$ cat src/rtl/sreg_bus_master.sv
// Serial-address / parallel-data SRAM bus initiator: shifts a 21-bit address
// MSB-first into the target shift register, then runs one OE read or WE write.
module sreg_bus_master #(
  parameter int ADDR_W = 21,
  parameter int DATA_W = 8,
  parameter int STROBE = 2
) (
  input  logic              clk,
  input  logic              reset_n,
  input  logic              cmd_valid,
  output logic              cmd_ready,
  input  logic              cmd_we,
  input  logic [ADDR_W-1:0] cmd_addr,
  input  logic [DATA_W-1:0] cmd_wdata,
  input  logic              addr_inval,
  output logic              rsp_valid,
  output logic [DATA_W-1:0] rsp_rdata,
  output logic              sreg_si,
  output logic              sreg_clk,
  output logic              sreg_en,
  output logic              bus_oe_n,
  output logic              bus_we_n,
  output logic [DATA_W-1:0] bus_data_o,
  output logic              bus_data_oe,
  input  logic [DATA_W-1:0] bus_data_i
);

  localparam int CNT_W = $clog2(ADDR_W);
  localparam logic [CNT_W-1:0] CNT_TOP = CNT_W'(ADDR_W - 1);
  localparam logic [3:0]       STB_TOP = 4'(STROBE - 1);

  typedef enum logic [2:0] {
    IDLE, SHIFT_LO, SHIFT_HI, LATCH, RD_STB, WR_SETUP, WR_STB, WR_HOLD
  } state_e;

  state_e              state_q;
  logic [CNT_W-1:0]    cnt_q;
  logic [3:0]          stb_q;
  logic                we_q;
  logic [ADDR_W-1:0]   addr_q;
  logic [DATA_W-1:0]   wdata_q;
  logic                addr_held_q;
  logic [ADDR_W-1:0]   held_addr_q;
  logic                cmd_ready_q, rsp_valid_q, sreg_si_q, sreg_clk_q, sreg_en_q;
  logic                oe_n_q, we_n_q, data_oe_q;
  logic [DATA_W-1:0]   rdata_q, data_o_q;

  always_ff @(posedge clk or negedge reset_n) begin
    if (!reset_n) begin
      state_q     <= IDLE;
      cnt_q       <= '0;
      stb_q       <= '0;
      we_q        <= 1'b0;
      addr_q      <= '0;
      wdata_q     <= '0;
      addr_held_q <= 1'b0;
      held_addr_q <= '0;
      cmd_ready_q <= 1'b1;
      rsp_valid_q <= 1'b0;
      rdata_q     <= '0;
      sreg_si_q   <= 1'b0;
      sreg_clk_q  <= 1'b0;
      sreg_en_q   <= 1'b0;
      oe_n_q      <= 1'b1;
      we_n_q      <= 1'b1;
      data_o_q    <= '0;
      data_oe_q   <= 1'b0;
    end else begin
      rsp_valid_q <= 1'b0;
      case (state_q)
        IDLE: begin
          if (cmd_valid && cmd_ready_q) begin
            we_q        <= cmd_we;
            addr_q      <= cmd_addr;
            wdata_q     <= cmd_wdata;
            cmd_ready_q <= 1'b0;
            // Target still holds this address: go straight to the data phase
            if (addr_held_q && (held_addr_q == cmd_addr) && !addr_inval) begin
              if (cmd_we) begin
                state_q   <= WR_SETUP;
                data_oe_q <= 1'b1;
                data_o_q  <= cmd_wdata;
              end else begin
                state_q <= RD_STB;
                oe_n_q  <= 1'b0;
                stb_q   <= STB_TOP;
              end
            end else begin
              state_q     <= SHIFT_LO;
              cnt_q       <= CNT_TOP;
              sreg_si_q   <= cmd_addr[ADDR_W-1];
              sreg_clk_q  <= 1'b0;
              sreg_en_q   <= 1'b0;
              addr_held_q <= 1'b0;
            end
          end else if (addr_inval) begin
            addr_held_q <= 1'b0;
          end
        end
        SHIFT_LO: begin
          state_q    <= SHIFT_HI;
          sreg_clk_q <= 1'b1;
        end
        SHIFT_HI: begin
          sreg_clk_q <= 1'b0;
          if (cnt_q == '0) begin
            state_q     <= LATCH;
            sreg_en_q   <= 1'b1;
            held_addr_q <= addr_q;
            addr_held_q <= 1'b1;
          end else begin
            state_q   <= SHIFT_LO;
            cnt_q     <= cnt_q - 1'b1;
            sreg_si_q <= addr_q[cnt_q - 1'b1];
          end
        end
        LATCH: begin
          if (we_q) begin
            state_q   <= WR_SETUP;
            data_oe_q <= 1'b1;
            data_o_q  <= wdata_q;
          end else begin
            state_q <= RD_STB;
            oe_n_q  <= 1'b0;
            stb_q   <= STB_TOP;
          end
        end
        RD_STB: begin
          if (stb_q == '0) begin
            state_q     <= IDLE;
            oe_n_q      <= 1'b1;
            rdata_q     <= bus_data_i;
            rsp_valid_q <= 1'b1;
            cmd_ready_q <= 1'b1;
          end else begin
            stb_q <= stb_q - 1'b1;
          end
        end
        WR_SETUP: begin
          state_q <= WR_STB;
          we_n_q  <= 1'b0;
          stb_q   <= STB_TOP;
        end
        WR_STB: begin
          if (stb_q == '0) begin
            state_q <= WR_HOLD;
            we_n_q  <= 1'b1;
          end else begin
            stb_q <= stb_q - 1'b1;
          end
        end
        WR_HOLD: begin
          state_q     <= IDLE;
          data_oe_q   <= 1'b0;
          rsp_valid_q <= 1'b1;
          cmd_ready_q <= 1'b1;
        end
        default: begin
          state_q     <= IDLE;
          cmd_ready_q <= 1'b1;
        end
      endcase
    end
  end

  assign cmd_ready   = cmd_ready_q;
  assign rsp_valid   = rsp_valid_q;
  assign rsp_rdata   = rdata_q;
  assign sreg_si     = sreg_si_q;
  assign sreg_clk    = sreg_clk_q;
  assign sreg_en     = sreg_en_q;
  assign bus_oe_n    = oe_n_q;
  assign bus_we_n    = we_n_q;
  assign bus_data_o  = data_o_q;
  assign bus_data_oe = data_oe_q;

endmodule

$ cat config.mk
export PLATFORM = ihp-sg13g2
export DESIGN_NAME = sreg_bus_master
export DESIGN_NICKNAME = d
export VERILOG_FILES = /design/src/rtl/sreg_bus_master.sv
export SDC_FILE = /design/constraint.sdc
export NUM_CORES = 1
export LEC_CHECK = 0
export BUFFER_PORTS_ARGS = -buffer_cell sg13g2_buf_2
export CELL_PAD_IN_SITES_DETAIL_PLACEMENT = 1
export CELL_PAD_IN_SITES_GLOBAL_PLACEMENT = 1
export CORE_MARGIN = 20
export CORE_UTILIZATION = 46
export DETAILED_ROUTE_END_ITERATION = 10
export GPL_TIMING_DRIVEN = 0
export PLACE_DENSITY = 0.78
export SYNTH_ARGS = -nofsm -noshare
export SYNTH_HDL_FRONTEND = slang
export SYNTH_SLANG_ARGS = --single-unit
$ cat constraint.sdc
create_clock -name clk -period 2.4 [get_ports clk]
set_input_delay 0.48 -clock clk [delete_from_list [all_inputs] [get_ports clk]]
set_output_delay 0.48 -clock clk [all_outputs]
set_load 0.02 [all_outputs]
==> summary.txt, run 1 <==
Outcome
  • Result of the run: complete, but fails checks
  • Violations in the final reports: max-fanout violations

Logic synthesis
  • Synth area leaders: dfrbpq_1 (54%), mux2_1 (13%), o21ai_1 (5.1%)
  • Post-synth top cells: dfrbpq_1 (88), mux2_1 (59), o21ai_1 (45), inv_1 (22)
  • Dominant cell type by area after synthesis: dfrbpq_1
  • Flop and latch count out of synthesis: 88
  • Dominant cell by count in the synthesized netlist: dfrbpq_1
  • Number of distinct library cells after synthesis: 32
  • Count of synthesis-stage warnings from yosys: 1
  • Top-area cell type share of the netlist area: 54.1%
  • Gate count after technology mapping: 405
  • Sequential share of the synthesized area: 54.1%
  • Mean Syn Cell Area: 19.7 um2
  • Netlist area before placement: 0.00797 mm2
  • Dominant register cell in the synthesized netlist: dfrbpq_1
  • Number of nets in the synthesized netlist: 447

Routing
  • Routed length on Metal4: 627 um
  • Initial DRC Count: 137
  • Count of unresolved DRC violations after routing: 0
  • Post-detailed-route count of antenna-violating nets: 0
  • Count of vias placed by the detailed router: 3,436
  • Total routed wire length on the Metal2 layer: 9.07 mm
  • DRT Pass-1 Iters: 4
  • Routed length on Metal3: 6.50 mm
  • Routed wire per std cell: 30.8 um
  • Vias per std cell: 6.53
  • Routed wire length: 16.2 mm

Floorplan
  • Std-Cell Core Area: 0.0168 mm2
  • Area of the die: 0.0295 mm2
  • Effective utilization at floorplan: 47.3%
  • Total number of tap cells: 0
  • # IOs: 66
  • Width of the chip: 172 um
  • Vert. Die Dim: 172 um
  • Num rows: 34

Timing
  • Number of hold-slack violations in the final timing report: 0
  • Final-report setup violation count: 0
  • Pins over their fanout limit: 1
  • Slew at the pin closest to its max-slew limit: 0.352 ns
  • Max Slew Vio Count: 0
  • Unrepaired setup endpoints after global routing: no
  • Maximum operating frequency: 548 MHz
  • Worst slew slack as a fraction of its limit: 86.0%
  • Skew final: 0.00651 ns
  • Sum of negative setup slack: 0 ns
  • Post-route fraction of the period consumed by the critical path: 76.0%
  • Final critical path time including I/O delays and setup: 1.82 ns

Placement
  • DP HPWL: 12.7 mm
  • Port Buffer Count: 65
  • Standard cell area after detailed placement: 0.00879 mm2
  • Cell count after placement: 501
  • Placer's final routability congestion estimate: 0.482

Layout
  • Total number of nets in the final design: 562
  • Total non-filler cell area in the finished layout: 0.00922 mm2
  • Proportion of layout cells with a drive suffix above 1: 20.2%
  • Area growth from synthesis to layout: 15.7%
  • Antenna cells: 0
  • Final Non-Filler Cells: 526

Worst hold path
  • Worst hold-check path type: reg2reg
  • Hold wc startpoint: bus_data_o[7]

Global route
  • Global-route wire length before repair: 25.3 mm
  • Leftover overflow at the end of global routing: 0
  • Largest net degree at the start of global routing: 17
  • Number of antenna violations at the first check in global routing: 0
  • Vias in the first global route: 3,739
  • Global Route Usage Sum: 7.63%

Worst setup path
  • Critical path start-end classification: reg2reg
  • Largest fanout on the critical path: 8
  • Worst path required time: 2.62 ns
  • CP Data Arrival Time: 2.04 ns
  • Setup slack, reg-to-reg: 0.58 ns
  • Reg2reg start: state_q[0]
  • Kind of launch point of the worst setup path: flop
  • Launch point of the worst path: state_q[0]
  • Endpoint kind of the worst setup timing path: flop

Clock tree
  • Sinks on Clock Net: 88
  • H-tree depth: 4
  • Maximum clock insertion buffer count: 2
  • Setup bufs post-CTS: 0
  • Source-to-sink clock delay at the later pin of the worst-skew pair: 0.34 ns
  • Count of instances resized after the clock tree is built: 0
  • Root cell of the clock tree: buf_4
  • Post-cts hold buffer count: 0
  • Total CTS buffers: 17
  • Clock transition at the registers of the reported paths: 0.03 ns
  • TritonCTS clock tree: built

Power and ir drop
  • Post-layout total power: 5.37 mW
  • Power per standard cell area: 582 mW/mm2
  • Leakage power figure: 482 nW
  • Worst vdd ir: 0.00951 V

Run
  • Maximum capacitance violations: 0
-- report_power, final --
part           switching, mW  internal (mW)
combinational          0.795          0.703
clock                  0.382          0.513
sequential             0.227           2.75
-- critical path, stage by stage (launching register included) --
cell,delay [ns]
dfrbpq_1,0.17
buf_2,0.07
buf_1,0.15
inv_1,0.18
nand2_2,0.16
nor3_2,0.34
buf_8,0.17
buf_1,0.25
mux2_1,0.22
-- area by class of cell --
cell class / instances / area (um2)
Inverter: 23 / 131
Timing Repair Buffer: 96 / 815
Clock inverter: 8 / 43.5
Buffer: 25 / 314
Clock buffer: 17 / 392
Sequential cell: 88 / 4310
Multi-Input combinational cell: 269 / 3220
Fill cell: 1090 / 7620
-- cell usage in the layout (no fill, tap or decap), types with 14 or more instances in the layout --
| cell | instances |
|---|---|
| buf_1 | 43 |
| buf_2 | 72 |
| buf_8 | 21 |
| dfrbpq_1 | 88 |
| inv_1 | 30 |
| mux2_1 | 59 |
| nand2_1 | 14 |
| nand2b_1 | 18 |
| nor2_1 | 19 |
| o21ai_1 | 45 |
| xor2_1 | 19 |
-- flip-flops by register name (all words and copies together), names as in the netlist, 3 cells and up --
signal       cells
state_q          3
cnt_q            5
rsp_rdata        8
addr_q          21
held_addr_q     21
bus_data_o       8
stb_q            4
wdata_q          8
-- kinds of logic (layout without fill, tap and decap cells) --
family,Yosys count,count (layout),synth area share [%]
buf+inv,48,169,5.57
mux,59,59,13.4
compound gates,83,83,10.6
simple gates,105,105,12.4
xor+xnor,22,22,4.00
flops,88,88,54.1
-- metrics by stage --
| stage | hold WS [ns] | setup slack (ns) | utilization, % |
|---|---|---|---|
| 2_1_floorplan | 0.282 | 0.862 | - |
| 3_3_place_gp | 0.274 | 0.512 | 50.9 |
| 3_5_place_dp | 0.287 | 0.277 | 52.2 |
| 4_1_cts | 0.298 | 0.578 | 54.8 |
| 5_1_grt | 0.305 | 0.424 | 54.8 |
| 6_report | 0.293 | 0.577 | 54.8 |
-- final timing paths --
kind / cells after the start / end
worst min register to register: 2 / bus_data_o[7]
max in group asynchronous: 5 / addr_q[20]
worst min-delay path: 2 / bus_data_o[7]
min in group asynchronous: 2 / sreg_si
worst max register to register: 8 / held_addr_q[15]
worst max-delay path: 8 / held_addr_q[15]
-- per-layer routing --
metal,track usage [%],up-vias,share of wire [%]
Metal5,0,-,0.0062
Metal4,0.157,2,3.9
Metal3,11.2,99,40
Metal1,-,1721,-
Metal2,20.3,1614,56
Note: power is estimated with default switching activity, not from simulation.
==> inputs of run 2 (changes only) <==
CORE_UTILIZATION = 43   (was 46)
PLACE_DENSITY = 0.76   (was 0.78)
clock period = 1.5 ns   (was 2.4 ns; I/O delays follow)
==> summary.txt, run 2 (same netlist as run 1, synthesis figures left out) <==
Outcome
  • Result of the run: complete, but fails checks
  • Violations in the final reports: max-fanout violations

Floorplan
  • Effective utilization at floorplan: 44.4%
  • Num rows: 35
  • Total number of tap cells: 0
  • Std-Cell Core Area: 0.0180 mm2
  • Area of the die: 0.0310 mm2
  • Vert. Die Dim: 176 um
  • Width of the chip: 176 um
  • # IOs: 66

Global route
  • Number of antenna violations at the first check in global routing: 0
  • Vias in the first global route: 3,806
  • Largest net degree at the start of global routing: 17
  • Global Route Usage Sum: 7.61%
  • Leftover overflow at the end of global routing: 0
  • Global-route wire length before repair: 26.6 mm

Power and ir drop
  • Leakage power figure: 541 nW
  • Worst vdd ir: 0.0106 V
  • Post-layout total power: 8.73 mW
  • Power per standard cell area: 918 mW/mm2

Layout
  • Antenna cells: 0
  • Largest registers: addr_q x21, held_addr_q x21
  • Total number of nets in the final design: 580
  • Highest-count cells in the layout ignoring fill and taps: dfrbpq_1 (86), buf_2 (80), mux2_1 (59), buf_1 (48), o21ai_1 (45)
  • Final Non-Filler Cells: 544
  • Proportion of layout cells with a drive suffix above 1: 23.5%
  • Area growth from synthesis to layout: 19.2%
  • Fill cells: 1,156
  • Most common library cell in the layout ignoring fill and taps: dfrbpq_1

Clock tree
  • TritonCTS clock tree: built
  • Source-to-sink clock delay at the later pin of the worst-skew pair: 0.34 ns
  • Root cell of the clock tree: buf_4
  • Maximum clock insertion buffer count: 2
  • Clock transition at the registers of the reported paths: 0.04 ns
  • Total CTS buffers: 17
  • Sinks on Clock Net: 88
  • Post-cts hold buffer count: 0
  • H-tree depth: 4

Worst hold path
  • Worst hold-check path type: in2reg
  • Number of cells on the worst hold path: 2

Worst setup path
  • Setup slack, reg-to-reg: 0.04 ns
  • Largest fanout on the critical path: 8
  • CP Data Arrival Time: 1.66 ns
  • Critical path start-end classification: reg2reg
  • Endpoint kind of the worst setup timing path: flop
  • Worst path required time: 1.70 ns
  • Kind of launch point of the worst setup path: flop
  • Cell depth of the worst flop-to-flop path: 12

Timing
  • Final-report setup violation count: 0
  • Final hold slack: 0.157 ns
  • Maximum operating frequency: 687 MHz
  • Number of hold-slack violations in the final timing report: 0
  • Final critical path time including I/O delays and setup: 1.46 ns
  • Unrepaired setup endpoints after global routing: yes
  • Max Slew Vio Count: 0
  • Pins over their fanout limit: 1
  • Post-route fraction of the period consumed by the critical path: 97.0%
  • Slew at the pin closest to its max-slew limit: 0.295 ns
  • Worst slew slack as a fraction of its limit: 88.2%
  • Skew final: 0.00557 ns

Placement
  • Cell count after placement: 499
  • Placer's final routability congestion estimate: 0.489
  • DP HPWL: 13.0 mm
  • Port Buffer Count: 65

Routing
  • Vias per std cell: 6.47
  • Routed wire per std cell: 32.1 um
  • DRT Pass-1 Iters: 4
  • Count of vias placed by the detailed router: 3,519
  • Total routed wire length on the Metal2 layer: 9.96 mm
  • Routed length on Metal4: 322 um
  • Count of unresolved DRC violations after routing: 0
  • Initial DRC Count: 131
  • Routed length on Metal3: 7.19 mm
  • Post-detailed-route count of antenna-violating nets: 0
  • Routed wire length: 17.5 mm

Run
  • Maximum capacitance violations: 0
==> run 2: changes by cell type in the layout (fill, tap and decap cells not counted), sizes merged <==
cell and delta:
buf +18
==> run 2: per-stage QoR <==
step | cell area [um2] | setup WS, ns | utilization [%] | setup TNS [ns]
floorplan | 7970 | 0.142 | - | 0
global placement | 8560 | -0.235 | 47.7 | -16.00
detailed placement | 8770 | -0.500 | 48.8 | -12.58
CTS | 9340 | 0.0000970 | 51.9 | 0
global route | 9510 | -0.104 | 52.9 | -0.699
finish | 9510 | 0.0444 | 52.9 | 0
==> run 2: cell type report <==
class | count | area [um2] | share of cell area (%)
clock inverters | 8 | 43.5 | 0.458
flip-flops and latches | 88 | 4310 | 45.4
clock buffers | 17 | 392 | 4.12
inverters | 23 | 136 | 1.43
plain buffers | 25 | 319 | 3.36
multi-input cells | 269 | 3260 | 34.3
repair buffers | 114 | 1040 | 10.9
==> run 2: critical path, cell delays in order, from the launching register on <==
cell      delay (ns)
dfrbpq_1        0.17
buf_2           0.08
buf_2           0.13
nand2_1         0.13
buf_2           0.17
inv_4           0.05
o21ai_1         0.07
o21ai_1         0.08
buf_8           0.12
buf_16          0.06
nand2_2         0.07
buf_8           0.10
a22oi_1         0.09
==> run 2: path summary, 6_finish.rpt <==
path	from	endpoint
setup / recovery	state_q[0]	bus_data_o[1]
min in group asynchronous	reset_n	held_addr_q[5]
max in group asynchronous	reset_n	held_addr_q[0]
hold reg to reg	sreg_si	sreg_si
setup reg to reg	state_q[0]	bus_data_o[1]
hold / removal	bus_data_i[7]	rsp_rdata[7]
==> run 2: power breakdown <==
| group | internal [mW] | switching (mW) |
|---|---|---|
| Sequential | 4.40 | 0.373 |
| Clock | 0.821 | 0.628 |
| Combinational | 1.18 | 1.32 |
| Total | 6.40 | 2.32 |
==> run 2: per-layer routing <==
metal / track usage [%] / up-vias / part of all wire [%]
Metal5: 0 / - / 0
Metal1: - / 1758 / -
Metal4: 0.132 / 0 / 1.8
Metal2: 20.2 / 1709 / 57
Metal3: 11.2 / 52 / 41
==> run 2: what timing repair did <==
item,in CTS,in global routing
gates resized for setup,14,12
endpoints found under the hold margin,0,0
setup endpoints to repair,36,57
cloned,0,0
setup buffers,7,13
pin swaps,4,14
==> inputs of run 3 (changes only) <==
--- a/config.mk
+++ b/config.mk
@@ -9,6 +9,6 @@
 export CELL_PAD_IN_SITES_DETAIL_PLACEMENT = 1
 export CELL_PAD_IN_SITES_GLOBAL_PLACEMENT = 1
-export CORE_MARGIN = 20
 export CORE_UTILIZATION = 43
+export CTS_BUF_LIST = sg13g2_buf_2
 export DETAILED_ROUTE_END_ITERATION = 10
 export GPL_TIMING_DRIVEN = 0
==> constraint.sdc (replaced) <==
create_clock -name clk -period 1.5 [get_ports clk]
set_input_delay 0.075 -clock clk [delete_from_list [all_inputs] [get_ports clk]]
set_output_delay 0.075 -clock clk [all_outputs]
set_load 0.02 [all_outputs]
==> summary.txt, run 3 (same netlist as run 1, synthesis figures left out) <==
Clock tree
  • Sinks on Clock Net: 88
  • Clock transition at the registers of the reported paths: 0.07 ns
  • Maximum clock insertion buffer count: 2
  • H-tree depth: 4
  • TritonCTS clock tree: built
  • Source-to-sink clock delay at the later pin of the worst-skew pair: 0.34 ns
  • Root cell of the clock tree: buf_2
  • Total CTS buffers: 17

Timing
  • Unrepaired setup endpoints after global routing: yes
  • Pins over their fanout limit: 1
  • Final-report setup violation count: 0
  • Number of hold-slack violations in the final timing report: 0
  • Final critical path time including I/O delays and setup: 1.47 ns
  • Worst slew slack as a fraction of its limit: 88.8%
  • Skew final: 0.0157 ns
  • Smallest setup slack after layout: 0.0275 ns
  • Final hold slack: 0.138 ns
  • Post-route fraction of the period consumed by the critical path: 98.2%
  • Slew at the pin closest to its max-slew limit: 0.281 ns
  • Max Slew Vio Count: 0
  • Maximum operating frequency: 679 MHz

Floorplan
  • Vert. Die Dim: 171 um
  • Total number of tap cells: 0
  • Area of the die: 0.0293 mm2
  • Std-Cell Core Area: 0.0180 mm2
  • Num rows: 35
  • # IOs: 66
  • Effective utilization at floorplan: 44.4%
  • Width of the chip: 171 um

Outcome
  • Violations in the final reports: max-fanout violations
  • Result of the run: complete, but fails checks

Routing
  • Initial DRC Count: 141
  • Count of vias placed by the detailed router: 3,677
  • Post-detailed-route count of antenna-violating nets: 0
  • DRT Pass-1 Iters: 4
  • Routed wire length: 18.0 mm
  • Routed wire per std cell: 30.7 um
  • Vias per std cell: 6.29
  • Count of unresolved DRC violations after routing: 0

Layout
  • Proportion of layout cells with a drive suffix above 1: 22.4%
  • Fill cells: 1,144
  • Post-layout utilization of the core: 55.3%
  • Final Non-Filler Cells: 585
  • Largest registers: addr_q x21, held_addr_q x21
  • Most common library cell in the layout ignoring fill and taps: buf_2
  • Total number of nets in the final design: 621
  • Highest-count cells in the layout ignoring fill and taps: buf_2 (98), dfrbpq_1 (84), mux2_1 (59), buf_1 (48), o21ai_1 (45)
  • Area growth from synthesis to layout: 24.7%
  • Antenna cells: 0

Worst setup path
  • Setup slack, reg-to-reg: 0.03 ns
  • Reg2reg start: held_addr_q[0]
  • CP Data Arrival Time: 1.67 ns
  • Launch point of the worst path: held_addr_q[0]
  • Largest fanout on the critical path: 4
  • Endpoint kind of the worst setup timing path: flop
  • Kind of launch point of the worst setup path: flop
  • Worst path required time: 1.69 ns
  • Critical path start-end classification: reg2reg

Run
  • Maximum capacitance violations: 0

Power and ir drop
  • Power per standard cell area: 812 mW/mm2
  • Worst vdd ir: 0.0118 V
  • Leakage power figure: 512 nW

Placement
  • DP HPWL: 12.7 mm
  • Place WS: -0.294 ns
  • Cell count after placement: 499
  • Port Buffer Count: 65
  • Placer's final routability congestion estimate: 0.464

Global route
  • Largest net degree at the start of global routing: 17
  • Number of antenna violations at the first check in global routing: 0
  • Vias in the first global route: 3,952
  • Global-route wire length before repair: 27.5 mm
  • Leftover overflow at the end of global routing: 0
  • Global Route Usage Sum: 8.32%

Worst hold path
  • Worst hold-check path type: in2async
[run 3: timing repair]
item | in CTS | in global routing
gates resized for setup | 13 | 15
setup buffers | 7 | 14
hold buffers | 40 | 0
pin swaps | 4 | 14
endpoints found under the setup margin | 47 | 51
endpoints found under the hold margin | 44 | 0
[run 3: critical path, cell delays in order (launching register included)]
cell and delay, ns:
dfrbpq_2 0.21, xor2_1 0.11, nor4_2 0.17, nand4_1 0.15, buf_2 0.12, o21ai_1 0.13, buf_8 0.11, buf_16 0.07
nand2_2 0.08, buf_8 0.10, a22oi_1 0.09
[run 3: metrics by stage]
step / area (um2) / power (mW) / TNS, ns
after floorplan: 7970 / 6.36 / 0
after global placement: 8560 / 7.01 / -0.251
after detailed placement: 8770 / 7.20 / -6.55
after CTS: 9760 / 8.02 / 0
after global routing: 9940 / 8.49 / -0.538
final: 9940 / 8.07 / 0
[run 3: area by class of cell]
cell class	count	area [um2]	area share, %
inverters	23	136	1.37
clock inverters	8	43.5	0.438
plain buffers	25	316	3.17
flip-flops and latches	88	4320	43.4
repair buffers	155	1710	17.2
clock buffers	17	154	1.55
multi-input cells	269	3260	32.8
[run 3: final timing paths]
kind,end,depth (start not counted)
max in group asynchronous,addr_q[6],5
worst min-delay path,sreg_si,2
worst max-delay path,bus_data_o[7],10
min in group clk,addr_q[15],4
worst min register to register,bus_data_o[5],2
worst max register to register,bus_data_o[7],10
[run 3: report_power, final]
group          internal [mW]  total [mW]  switching (mW)
registers               4.37        4.75           0.380
clock network          0.237       0.751           0.513
logic                   1.23        2.57            1.34
total                   5.84        8.07            2.23
[run 3: layer usage]
metal	part of all wire (%)	global-route usage [%]	routed length (um)
Metal5	0.0056	0	1
Metal2	59	22.3	10600
Metal3	39	12.1	7100
Metal4	1.7	0	310
